**src/rtl/serial_paralelo_n.sv**
```systemverilog
// serial_paralelo_n: comma-aligned serial-to-parallel receiver.
// A bit-rate shift register hunts for the COMMA symbol, locks the word
// boundary on the first hit, and declares the link ACTIVE after COMMA_COUNT
// consecutive aligned commas. In ACTIVE every non-comma word is delivered on
// data_rx with a single-cycle valid_rx pulse on the edge of its last bit.
// Optional feature: define SP_LOSS_DETECT_EN to drop back to SEARCH after
// LOSS_WORDS consecutive non-comma words; otherwise ACTIVE holds until reset.
module serial_paralelo_n #(
  parameter int               WIDTH       = 8,
  parameter logic [WIDTH-1:0] COMMA       = WIDTH'(8'hBC),
  parameter int               COMMA_COUNT = 4,
  parameter int               LOSS_WORDS  = 16
) (
  input  logic             clk_32f,
  input  logic             reset,
  input  logic             data_in,
  output logic [WIDTH-1:0] data_rx,
  output logic             valid_rx,
  output logic             active,
  output logic [1:0]       sync_state
);

  typedef enum logic [1:0] {
    SEARCH = 2'd0,
    COUNT  = 2'd1,
    ACTIVE = 2'd2
  } state_t;

  localparam int               CNT_W        = $clog2(WIDTH);
  localparam logic [CNT_W-1:0] LAST_BIT     = CNT_W'(WIDTH - 1);
  localparam logic [3:0]       COMMA_TARGET = 4'(COMMA_COUNT);

  // Reject illegal configurations at elaboration time.
  if (WIDTH < 4 || WIDTH > 32) begin : g_bad_width
    $error("serial_paralelo_n: WIDTH must be in 4..32");
  end
  if (COMMA_COUNT < 1 || COMMA_COUNT > 15) begin : g_bad_comma_count
    $error("serial_paralelo_n: COMMA_COUNT must be in 1..15");
  end
  if (LOSS_WORDS < 2 || LOSS_WORDS > 255) begin : g_bad_loss_words
    $error("serial_paralelo_n: LOSS_WORDS must be in 2..255");
  end

  state_t           state;
  logic [WIDTH-1:0] sr;
  logic [CNT_W-1:0] bit_cnt;
  logic [3:0]       comma_cnt;

`ifdef SP_LOSS_DETECT_EN
  localparam logic [7:0] LOSS_TARGET = 8'(LOSS_WORDS);
  logic [7:0] loss_cnt;
`endif

  // Word formed by the bit arriving on this edge and the WIDTH-1 before it.
  logic [WIDTH-1:0] candidate;
  logic             cand_is_comma;
  logic             at_boundary;

  assign candidate     = {sr[WIDTH-2:0], data_in};
  assign cand_is_comma = (candidate == COMMA);
  assign at_boundary   = (bit_cnt == LAST_BIT);

  // The state register itself is the encoded status output.
  assign sync_state = state;

  // Alignment FSM, word counters and registered outputs.
  always_ff @(posedge clk_32f or negedge reset) begin
    if (!reset) begin
      state     <= SEARCH;
      sr        <= '0;
      bit_cnt   <= '0;
      comma_cnt <= '0;
      data_rx   <= '0;
      valid_rx  <= 1'b0;
      active    <= 1'b0;
`ifdef SP_LOSS_DETECT_EN
      loss_cnt  <= '0;
`endif
    end else begin
      // NOTE: non-blocking assignments throughout, so every branch below
      // sees the pre-edge values of sr, bit_cnt and the counters, and a later
      // assignment in the same pass simply overrides an earlier default.
      sr       <= candidate;
      valid_rx <= 1'b0;
      bit_cnt  <= at_boundary ? '0 : bit_cnt + 1'b1;

      case (state)
        SEARCH: begin
`ifdef SP_LOSS_DETECT_EN
          loss_cnt <= '0;
`endif
          // Bit-level hunt: any comma fixes the boundary at this edge.
          if (cand_is_comma) begin
            bit_cnt   <= '0;
            comma_cnt <= 4'd1;
            if (COMMA_COUNT == 1) begin
              state  <= ACTIVE;
              active <= 1'b1;
            end else begin
              state <= COUNT;
            end
          end
        end

        COUNT: begin
          // Only whole words on the locked boundary are judged here.
          if (at_boundary) begin
            if (cand_is_comma) begin
              if (comma_cnt != COMMA_TARGET) begin
                comma_cnt <= comma_cnt + 4'd1;
              end
              if (comma_cnt + 4'd1 >= COMMA_TARGET) begin
                state  <= ACTIVE;
                active <= 1'b1;
              end
            end else begin
              comma_cnt <= '0;
              state     <= SEARCH;
            end
          end
        end

        ACTIVE: begin
          if (at_boundary) begin
            if (!cand_is_comma) begin
              data_rx  <= candidate;
              valid_rx <= 1'b1;
`ifdef SP_LOSS_DETECT_EN
              // The word that trips the limit is still delivered above.
              if (loss_cnt + 8'd1 >= LOSS_TARGET) begin
                loss_cnt  <= LOSS_TARGET;
                comma_cnt <= '0;
                state     <= SEARCH;
                active    <= 1'b0;
              end else begin
                loss_cnt <= loss_cnt + 8'd1;
              end
`endif
            end else begin
`ifdef SP_LOSS_DETECT_EN
              loss_cnt <= '0;
`endif
            end
          end
        end

        default: begin
          state  <= SEARCH;
          active <= 1'b0;
        end
      endcase
    end
  end

endmodule

```
**config.mk**
```make
export PLATFORM = asap7
export DESIGN_NAME = serial_paralelo_n
export DESIGN_NICKNAME = d
export VERILOG_FILES = /design/src/rtl/serial_paralelo_n.sv
export SDC_FILE = /design/constraint.sdc
export NUM_CORES = 1
export LEC_CHECK = 0
export BUFFER_PORTS_ARGS = -buffer_cell BUFx2_ASAP7_75t_R
export CORE_UTILIZATION = 45
export CORNER = TC
export CTS_BUF_LIST = BUFx16f_ASAP7_75t_R
export CTS_CLUSTER_SIZE = 25
export DETAILED_ROUTE_END_ITERATION = 10
export PLACE_DENSITY = 0.66
export SLEW_MARGIN = 20
export SYNTH_ARGS = -nofsm -noshare
export SYNTH_HDL_FRONTEND = slang
export SYNTH_SLANG_ARGS = --single-unit
```
**constraint.sdc**
```tcl
# times in ps, capacitances in fF
create_clock -name clk_32f -period 372 [get_ports clk_32f]
set_clock_uncertainty 10 [all_clocks]
set_input_delay 93 -clock clk_32f [delete_from_list [all_inputs] [get_ports clk_32f]]
set_output_delay 93 -clock clk_32f [all_outputs]
set_load 1 [all_outputs]
```
=== After elaboration in Yosys (flattened, before gate mapping) ===
Index checks and enable logic that the tools add are counted.
Widths: inputs -> output; s select.

* Add/sub/neg operators: 2
* $lt $le $gt $ge: 1
* Eq/ne operators: 11
* Muxes and demuxes: 20
* Bitwise operators: 3
* Reduce and logical (&&, ||, !) cells: 7

{| class="wikitable"
|+ Operators with widths
! kind !! count
|-
| $mux 4 || 4
|-
| $reduce_and 4->1 || 3
|-
| $mux 3 || 3
|-
| $eq 8x8->1 const B || 1
|-
| $mux 2 || 4
|-
| $ne 2x2->1 const B || 4
|-
| $pmux 4 s2 || 1
|-
| $mux 1 || 6
|-
| $ne 3x3->1 const B || 2
|-
| $pmux 2 s3 || 1
|-
| $add 4x1->4 const B || 1
|-
| $ge 4x3->1 const B || 1
|-
| $ne 4x3->1 const B || 1
|-
| $add 3x1->3 const B || 1
|-
| $eq 3x3->1 const B || 1
|-
| $not 1->1 || 3
|-
| $reduce_and 3->1 || 1
|-
| $eq 2x1->1 const B || 1
|-
| $eq 2x2->1 const B || 1
|-
| $logic_not 2->1 || 1
|-
| $pmux 1 s2 || 1
|-
| $reduce_bool 2->1 || 1
|-
| $reduce_or 2->1 || 1
|}

* Register bits: 26
* Output and inout port bits: 12
* Word-level logic and storage cells: 51

=== Logic depth before layout (Yosys ltp) ===
Gate-level depths: netlist of run 1.

* Depth after elaboration: 6
* Depth in mapped cells: 7

=== Worst setup path before layout of run 1 ===
OpenSTA, ideal clock, no wires.

* Path type: register to register
* From: register bit_cnt[0]
* To: register data_rx[2]
* Setup time: 18.8 ps
* Arrival: 243.7 ps
* Required time: 343.2 ps
* Slack: 99.5 ps
* Cell stages (with the launch flop): 7
* Path buffers: 1
* Cells stage by stage: DFFASRHQNx1 > OR3x2 > OR3x2 > AO21x1 > BUFx6f > NAND2x1 > OA21x2

* Word-level cells in the longest chain between the ends: 2

{| class="wikitable"
|+ Ends and longest elaborated chain
! what !! RTL line !! text
|-
| from (decl) || 46 || <nowiki>logic [CNT_W-1:0] bit_cnt;</nowiki>
|-
| from (signal assigned) || 85 || <nowiki>bit_cnt <= at_boundary ? '0 : bit_cnt + 1'b1;</nowiki>
|-
| $eq 3x3->1 || 61 || <nowiki>assign at_boundary = (bit_cnt == LAST_BIT);</nowiki>
|-
| $reduce_and 3->1 (no source line) || -- ||
|-
| to (signal assigned) || 126 || <nowiki>data_rx <= candidate;</nowiki>
|-
| to (decl) || 17 || <nowiki>output logic [WIDTH-1:0] data_rx,</nowiki>
|}

Every way passes these cells.
A chain may end at the register's enable or synchronous reset.

=== Worst setup path in the final report of run 1 ===
* From: register bit_cnt[0]
* To: register data_rx[1]

The elaborated chain is that of the path after synthesis.

==> metrics.txt, run 1 <==
DRT M2 WL 106 um; XOR/XNOR Fraction of Synth Area 0.0182; clock-pin slew on the worst setup and hold paths 11 ps; Worst Path Required 381 ps; final number of max-transition violations 0; Main synth FF type DFFASRHQNx1; complex-gate fraction of the synthesized area 0.149; Post-CTS Setup Inserts 0; area grow syn2layout 23.0%; Routed Wire Length 288 um; CTS max path bufs 2; maximum fanout along the worst path 8; Placed Instance Area 20.7 sq um; largest family of logic cells by synthesized area simple AND/OR/NAND/NOR gates; Worst Path Arrival 312 ps; DRT iter0 DRCs 25; CP Launch Type register; Worst Tran Pin Value 113 ps; fmax 3.29 GHz; leakage power total 15.0 nW; Post-CTS Hold Fix Bufs 0; RSZ-0062 raised after global routing false; 1st-pass router iterations 3; NetSw 0.0363 mW; Yosys reg bits 26; setup TNS 0 ps; Post-synth top cells DFFASRHQNx1, INVx1, OA21x2, AO21x1; share of cells above drive strength 1 0.271; via count 1,137; Internal Power 0.124 mW; Tot GR Track Use 0.0574; Seq/Total Area, Yosys 0.559; M3 WL 151 um; post-synthesis cell count 116; largest area contributor in the netlist DFFASRHQNx1; Combinational Power Share 0.071; Sink Count 26; I/O pins 15; H-tree depth 1; worst hold path type register to register; post-synth top area share 0.559; nets@finish 160; DIE HEIGHT 8.26 um; Simple-Gate Fraction of Synth Area 0.187; post-synthesis cell area 17.6 sq um; Overflow after GRT 0; Final Instance Area 21.7 sq um; post-route clock period utilization 0.817; CTS resizes 0; Max Cap Viol 0; syn avg cell area 0.152 sq um; Final GP Congestion 0.512; Clock Root Buffer BUFx16f; chip width 8.26 um; switching share of power 0.226; hpwl dp 220 um; Routed WL per cell 1.45 um; core area 36.9 sq um; Final min period 304 ps; largest net degree at the start of global routing 27; Final setup viols 0; count leader, synth DFFASRHQNx1; VDD IR max 2.97 mV; kind of critical path register to register; Reg2Reg Setup Slack 68 ps; Flop pwr share 0.410; Post-synth ARST share 1.00; Hold Fails Final Rpt 0; Tot Pwr 0.161 mW; Final ANT Viol Nets 0; fillers 185; worst skew pair latency 37 ps; Ys Warns 1; first-pass GRT wire length 498 um; Hold WS 49.0 ps; outcome completed; vias in the first global route 1,110; TritonCTS buffer count 3; M4 wire length 23 um; die area 68.2 sq um; Yosys cell types 28; Initial Util 0.478; crit path capture type register; DR top layer M5; relative max-transition margin 0.648; Rows 22; largest cells by area after synthesis DFFASRHQNx1, INVx1, OA21x2, AO21x1, OR4x1; TritonCTS clock tree built; antenna fix cells 0; PwrDens 7420 nW/um^2; via/cell ratio 5.71; number of port buffers 14; adder-cell share of the synthesized area 0; DRC 0; clock network power share 0.519
==> area by class of cell <==
type | instances | area (sq um) | area share
Multi-Input combinational cell | 61 | 6.24 | 0.288
Tie cell | 26 | 1.14 | 0.0525
Sequential cell | 26 | 9.86 | 0.455
Inverter | 25 | 1.18 | 0.0545
Timing Repair Buffer | 14 | 1.02 | 0.0471
Tap cell | 44 | 1.28 | 0.0592
Clock buffer | 3 | 0.962 | 0.0444
==> state kept, by name, indices dropped and copies added (netlist names) <==
signal / flops
sync_state: 2
sr: 7
data_rx: 8
active: 1
comma_cnt: 4
bit_cnt: 3
valid_rx: 1
==> power groups by stage <==
stage                     sequential (mW)  combinational [mW]  clock [mW]
after floorplan                    0.0668             0.00731           0
after global placement             0.0670              0.0113           0
after detailed placement           0.0670              0.0114           0
after CTS                          0.0660              0.0114      0.0846
after global routing               0.0661              0.0122      0.0870
final                              0.0660              0.0114      0.0834
==> final timing paths <==
path | from | end | depth (start not counted)
setup / recovery | bit_cnt[0] | data_rx[1] | 5
max in group asynchronous | reset | active | 1
hold reg to reg | sr[5] | sr[6] | 1
setup reg to reg | bit_cnt[0] | data_rx[1] | 5
min in group asynchronous | reset | data_rx[2] | 1
hold / removal | sr[5] | sr[6] | 1
==> per-layer routing <==
layer / vias to the layer above / track usage
M1: 431 / -
M2: 633 / 0.124
M3: 62 / 0.120
M4: 11 / 0.0197
M5: 0 / 0.0161
M6: 0 / 0
M7: - / 0
==> critical path, cell delays in order, from the launching register on <==
cell	delay, ps
DFFASRHQNx1	72
OR3x2	52
OR3x2	47
AO21x1	56
NAND2x1	23
OA21x2	24
==> through the flow <==
step                utilization  setup slack [ps]  std cells
detailed placement        0.562              70.4        196
CTS                       0.588              68.5        199
floorplan                     -              99.5        141
global placement          0.562              77.5        196
finish                    0.588              68.2        199
global route              0.588              54.9        199
==> cells in the final DEF, fill, tap and decap left out, drive strengths merged, types with 4 or more instances in the layout <==
cell	netlist	routed
AND2	5	5
AO21	7	7
BUF	3	17
DFFASRHQN	26	26
INV	25	25
NAND2	5	5
OA21	9	9
OR2	4	4
OR3	6	6
OR4	5	5
TIEHI	1	26
==> logic make-up after synthesis <==
group / count (synthesis)
flops: 26
other cells: 1
xor+xnor: 2
buf+inv: 28
compound gates: 24
simple gates: 35
(Power assumes the default switching activity.)
==> run 2, diff against run 1 <==
- PLACE_DENSITY: 0.66 -> 0.68
- clock period: 372 -> 250 ps (I/O delays scaled with it)
==> metrics.txt, run 2 (same netlist as run 1, synthesis figures left out) <==
share of cells above drive strength 1 0.347; Clock Root Buffer BUFx16f; TritonCTS clock tree built; Worst Tran Pin Value 113 ps; H-tree depth 1; outcome complete, but fails checks; Tot Pwr 0.242 mW; fillers 191; hpwl dp 221 um; antenna fix cells 0; Final setup viols 3; chip width 8.26 um; Final ANT Viol Nets 0; RSZ-0062 raised after global routing true; DRC 0; failing checks negative setup slack; fin worst setup slack -3.27 ps; leakage power total 18.4 nW; Initial Util 0.478; TritonCTS buffer count 3; Final GP Congestion 0.490; worst skew pair latency 37 ps; clock-pin slew on the worst setup and hold paths 12 ps; Worst Path Required 259 ps; worst hold path type input pin to register; area grow syn2layout 31.3%; Routed WL per cell 1.36 um; Sink Count 26; Crit-path slowest cell DFFASRHQNx1; Worst Path Arrival 262 ps; largest net degree at the start of global routing 27; Hold WS 20.0 ps; Reg2Reg Setup Slack -3 ps; first-pass GRT wire length 494 um; switching share of power 0.231; Multi-input gate area 6.25 sq um; Top reg by flops data_rx; FF/Latch Area 9.86 sq um; Buf/Inv on CP 1; nets@finish 174; fmax 3.95 GHz; Max Cap Viol 0; CP dominant cell by count OR3x2; Slowest Stage Delay on Critical Path 61 ps; maximum fanout along the worst path 7; 1st-pass router iterations 2; VDD IR max 4.22 mV; via count 1,185; setup TNS -8.06 ps; crit path capture type register; clock network power share 0.524; kind of critical path register to register; via/cell ratio 5.54; PwrDens 10,500 nW/um^2; max reg flops 8; vias in the first global route 1,163; NetSw 0.0560 mW; number of port buffers 14; I/O pins 15; Routed Wire Length 292 um; most frequent cells in the layout DFFASRHQNx1, TIEHIx1, INVx1; biggest regs data_rx (8), sr (7), comma_cnt (4); Tot GR Track Use 0.0578; relative max-transition margin 0.648; Flop pwr share 0.404; Combinational Power Share 0.071; DIE HEIGHT 8.26 um; die area 68.2 sq um; DRT iter0 DRCs 17; Overflow after GRT 0; worst path cell trace OR3x2 > OR3x2 > AO21x1 > BUFx6f > NAND2x1 > OA21x2; Final min period 253 ps; Post-CTS Hold Fix Bufs 0; Rows 22; CP Launch Type register; Hold Fails Final Rpt 0; core area 36.9 sq um; final number of max-transition violations 0; Internal Power 0.187 mW; post-route clock period utilization 1.01; CP top delay family simple AND/OR/NAND/NOR gates; CTS max path bufs 2
run 2: changes by cell type in the layout (fill, tap and decap cells not counted), sizes merged:
cell | before | now
BUF | 17 | 31
INV | 25 | 26
run 2: what timing repair did:
action	in CTS	in global routing
gates resized for setup	0	3
endpoints found under the setup margin	5	12
pin swaps	4	0
setup buffers	2	1
run 2: layout make-up:
class                      count  area share
sequential                    26       0.426
multi-input combinational     61       0.270
tie                           26      0.0491
tap                           44      0.0555
clock inverter                 1     0.00252
inverter                      25      0.0517
timing repair buffer          28       0.103
clock buffer                   3      0.0416
run 2: worst paths after layout:
kind,start,end,cells after the start
min reg2reg,sr[3],sr[4],1
max in group asynchronous,reset,data_rx[3],1
min,data_in,sr[0],1
max,bit_cnt[2],data_rx[1],6
min in group asynchronous,reset,data_rx[2],1
max reg2reg,bit_cnt[2],data_rx[1],6
run 2: stage by stage:
| stage | setup WS (ps) | area (sq um) | cells | util |
|---|---|---|---|---|
| after floorplan | -21.9 | 18.7 | 141 | - |
| after global routing | -9.03 | 23.1 | 214 | 0.627 |
| after global placement | 0.942 | 21.8 | 207 | 0.591 |
| final | -3.27 | 23.1 | 214 | 0.627 |
| after CTS | -3.21 | 23.0 | 213 | 0.623 |
| after detailed placement | -5.87 | 21.8 | 207 | 0.591 |
run 2: power groups by stage:
stage	Clock [mW]	Sequential, mW	Combinational (mW)
after floorplan	0	0.0994	0.0109
after global placement	0	0.0997	0.0171
after detailed placement	0	0.0997	0.0173
after CTS	0.129	0.0981	0.0174
after global routing	0.132	0.0981	0.0187
final	0.127	0.0980	0.0173
run 2: worst reg2reg max path, stage by stage (launching register included):
cell and delay [ps]:
DFFASRHQNx1 61, OR3x2 42, OR3x2 36, AO21x1 26, BUFx6f 23, NAND2x1 13
OA21x2 23
run 2: metal layers:
layer | vias to the layer above | wire [um] | share of wire | global-route usage
M2 | 653 | 107 | 0.37 | 0.115
M7 | - | 0 | 0 | 0
M6 | 0 | 0 | 0 | 0
M5 | 0 | 8 | 0.027 | 0.0206
M4 | 10 | 27 | 0.092 | 0.0221
M3 | 62 | 149 | 0.51 | 0.125
M1 | 460 | - | - | -
==> run 3, diff against run 2 <==
- CTS_CLUSTER_DIAMETER: default -> 25
- TNS_END_PERCENT: default -> 1
- clock period: 250 -> 210 ps (I/O delays scaled with it)
==> metrics.txt, run 3 (same netlist as run 1, synthesis figures left out) <==
DRT iter0 DRCs 8; via count 1,193; RSZ-0062 raised after global routing true; largest net degree at the start of global routing 27; Routed Wire Length 280 um; post-route clock period utilization 1.20; fmax 3.98 GHz; Hold WS 11.2 ps; PwrDens 11,900 nW/um^2; via/cell ratio 5.40; Final GP Congestion 0.494; Hold Path Sink sr[0]; Worst Path Arrival 260 ps; hold depth 1; Top reg by flops data_rx; Final min period 251 ps; Tot GR Track Use 0.0552; Max Cap Viol 0; Final ANT Viol Nets 0; reg2reg start bit_cnt[2]; clock-pin slew on the worst setup and hold paths 11 ps; chip width 8.26 um; TritonCTS buffer count 3; Util after Layout 0.658; area grow syn2layout 37.6%; Hold Fails Final Rpt 0; FF-to-FF End data_rx[1]; Final setup viols 20; VDD IR max 5.32 mV; failing checks negative setup slack; Rows 22; biggest regs data_rx (8), sr (7), comma_cnt (4); share of cells above drive strength 1 0.407; Routed WL per cell 1.27 um; leakage power total 20.6 nW; H-tree depth 1; CTS max path bufs 2; final number of max-transition violations 0; nets@finish 182; DRC 0; number of port buffers 14; Worst Path Required 219 ps; CP Launch Type register; worst skew pair latency 37 ps; max reg flops 8; relative max-transition margin 0.656; hpwl dp 217 um; die area 68.2 sq um; fin worst setup slack -41.0 ps; Worst R2R Path Depth 6; worst hold path type input pin to register; Overflow after GRT 0; Reg2Reg Setup Slack -41 ps; DIE HEIGHT 8.26 um; hold path startpoint data_in; Placement Setup Slack -42.4 ps; Worst Tran Pin Value 110 ps; core area 36.9 sq um; TritonCTS clock tree built; antenna fix cells 0; Initial Util 0.478; I/O pins 15; vias in the first global route 1,150; Post-CTS Hold Fix Bufs 0; setup TNS -462 ps; maximum fanout along the worst path 6; Clock Root Buffer BUFx16f; most frequent cells in the layout DFFASRHQNx1, TIEHIx1, INVx1; first-pass GRT wire length 481 um; Sink Count 26; kind of critical path register to register; 1st-pass router iterations 2; outcome complete, but fails checks; crit path capture type register
-- run 3: stage by stage --
stage | cells | total power, mW | cell area [sq um]
after floorplan | 141 | 0.131 | 18.7
after global placement | 217 | 0.142 | 22.7
after detailed placement | 217 | 0.142 | 22.7
after CTS | 221 | 0.289 | 24.1
after global routing | 221 | 0.295 | 24.3
final | 221 | 0.289 | 24.3
-- run 3: layer usage --
layer / global-route usage / up-vias / wire, um
M7: 0 / - / 0
M6: 0 / 0 / 0
M5: 0.0142 / 0 / 5
M4: 0.0203 / 9 / 18
M3: 0.115 / 39 / 143
M2: 0.119 / 670 / 113
M1: - / 475 / -
-- run 3: final cells by class --
cell class	count	area, sq um
multi-input cells	61	6.44
fillers	194	12.6
well taps	44	1.28
tie cells	26	1.14
clock buffers	3	0.962
inverters	25	1.25
repair buffers	36	3.32
flip-flops and latches	26	9.86
-- run 3: timing repair --
action | 4_1_cts | 5_1_grt
setup buffers | 1 | 0
endpoints found under the hold margin | 0 | 0
gates resized for setup | 13 | 3
cloned | 0 | 0
pin swaps | 15 | 5
setup endpoints to repair | 21 | 21
-- run 3: worst max-delay path by stage --
stage,start,to,slack (ps),cells past startpoint
6_report,bit_cnt[2],data_rx[1],-41,6
5_1_grt,bit_cnt[2],data_rx[2],-46,6
3_5_place_dp,bit_cnt[2],comma_cnt[3],-42,6
3_3_place_gp,bit_cnt[2],comma_cnt[3],-38,6
4_1_cts,bit_cnt[2],data_rx[6],-41,6
2_1_floorplan,bit_cnt[0],data_rx[2],-62,6
-- run 3: report_power, final --
| group | leakage (nW) | switching (mW) | internal, mW |
|---|---|---|---|
| sequential | 4.58 | 0.00274 | 0.114 |
| combinational | 14.4 | 0.0136 | 0.0102 |
| clock | 1.53 | 0.0487 | 0.0992 |
| total | 20.6 | 0.0651 | 0.224 |
-- run 3: critical path, cell delays in order (launching register included) --
cell and delay, ps:
DFFASRHQNx1 60, OR3x2 41, OR3x2 35, AO21x1 26, BUFx6f 25, NAND2x2 12
OA21x2 23
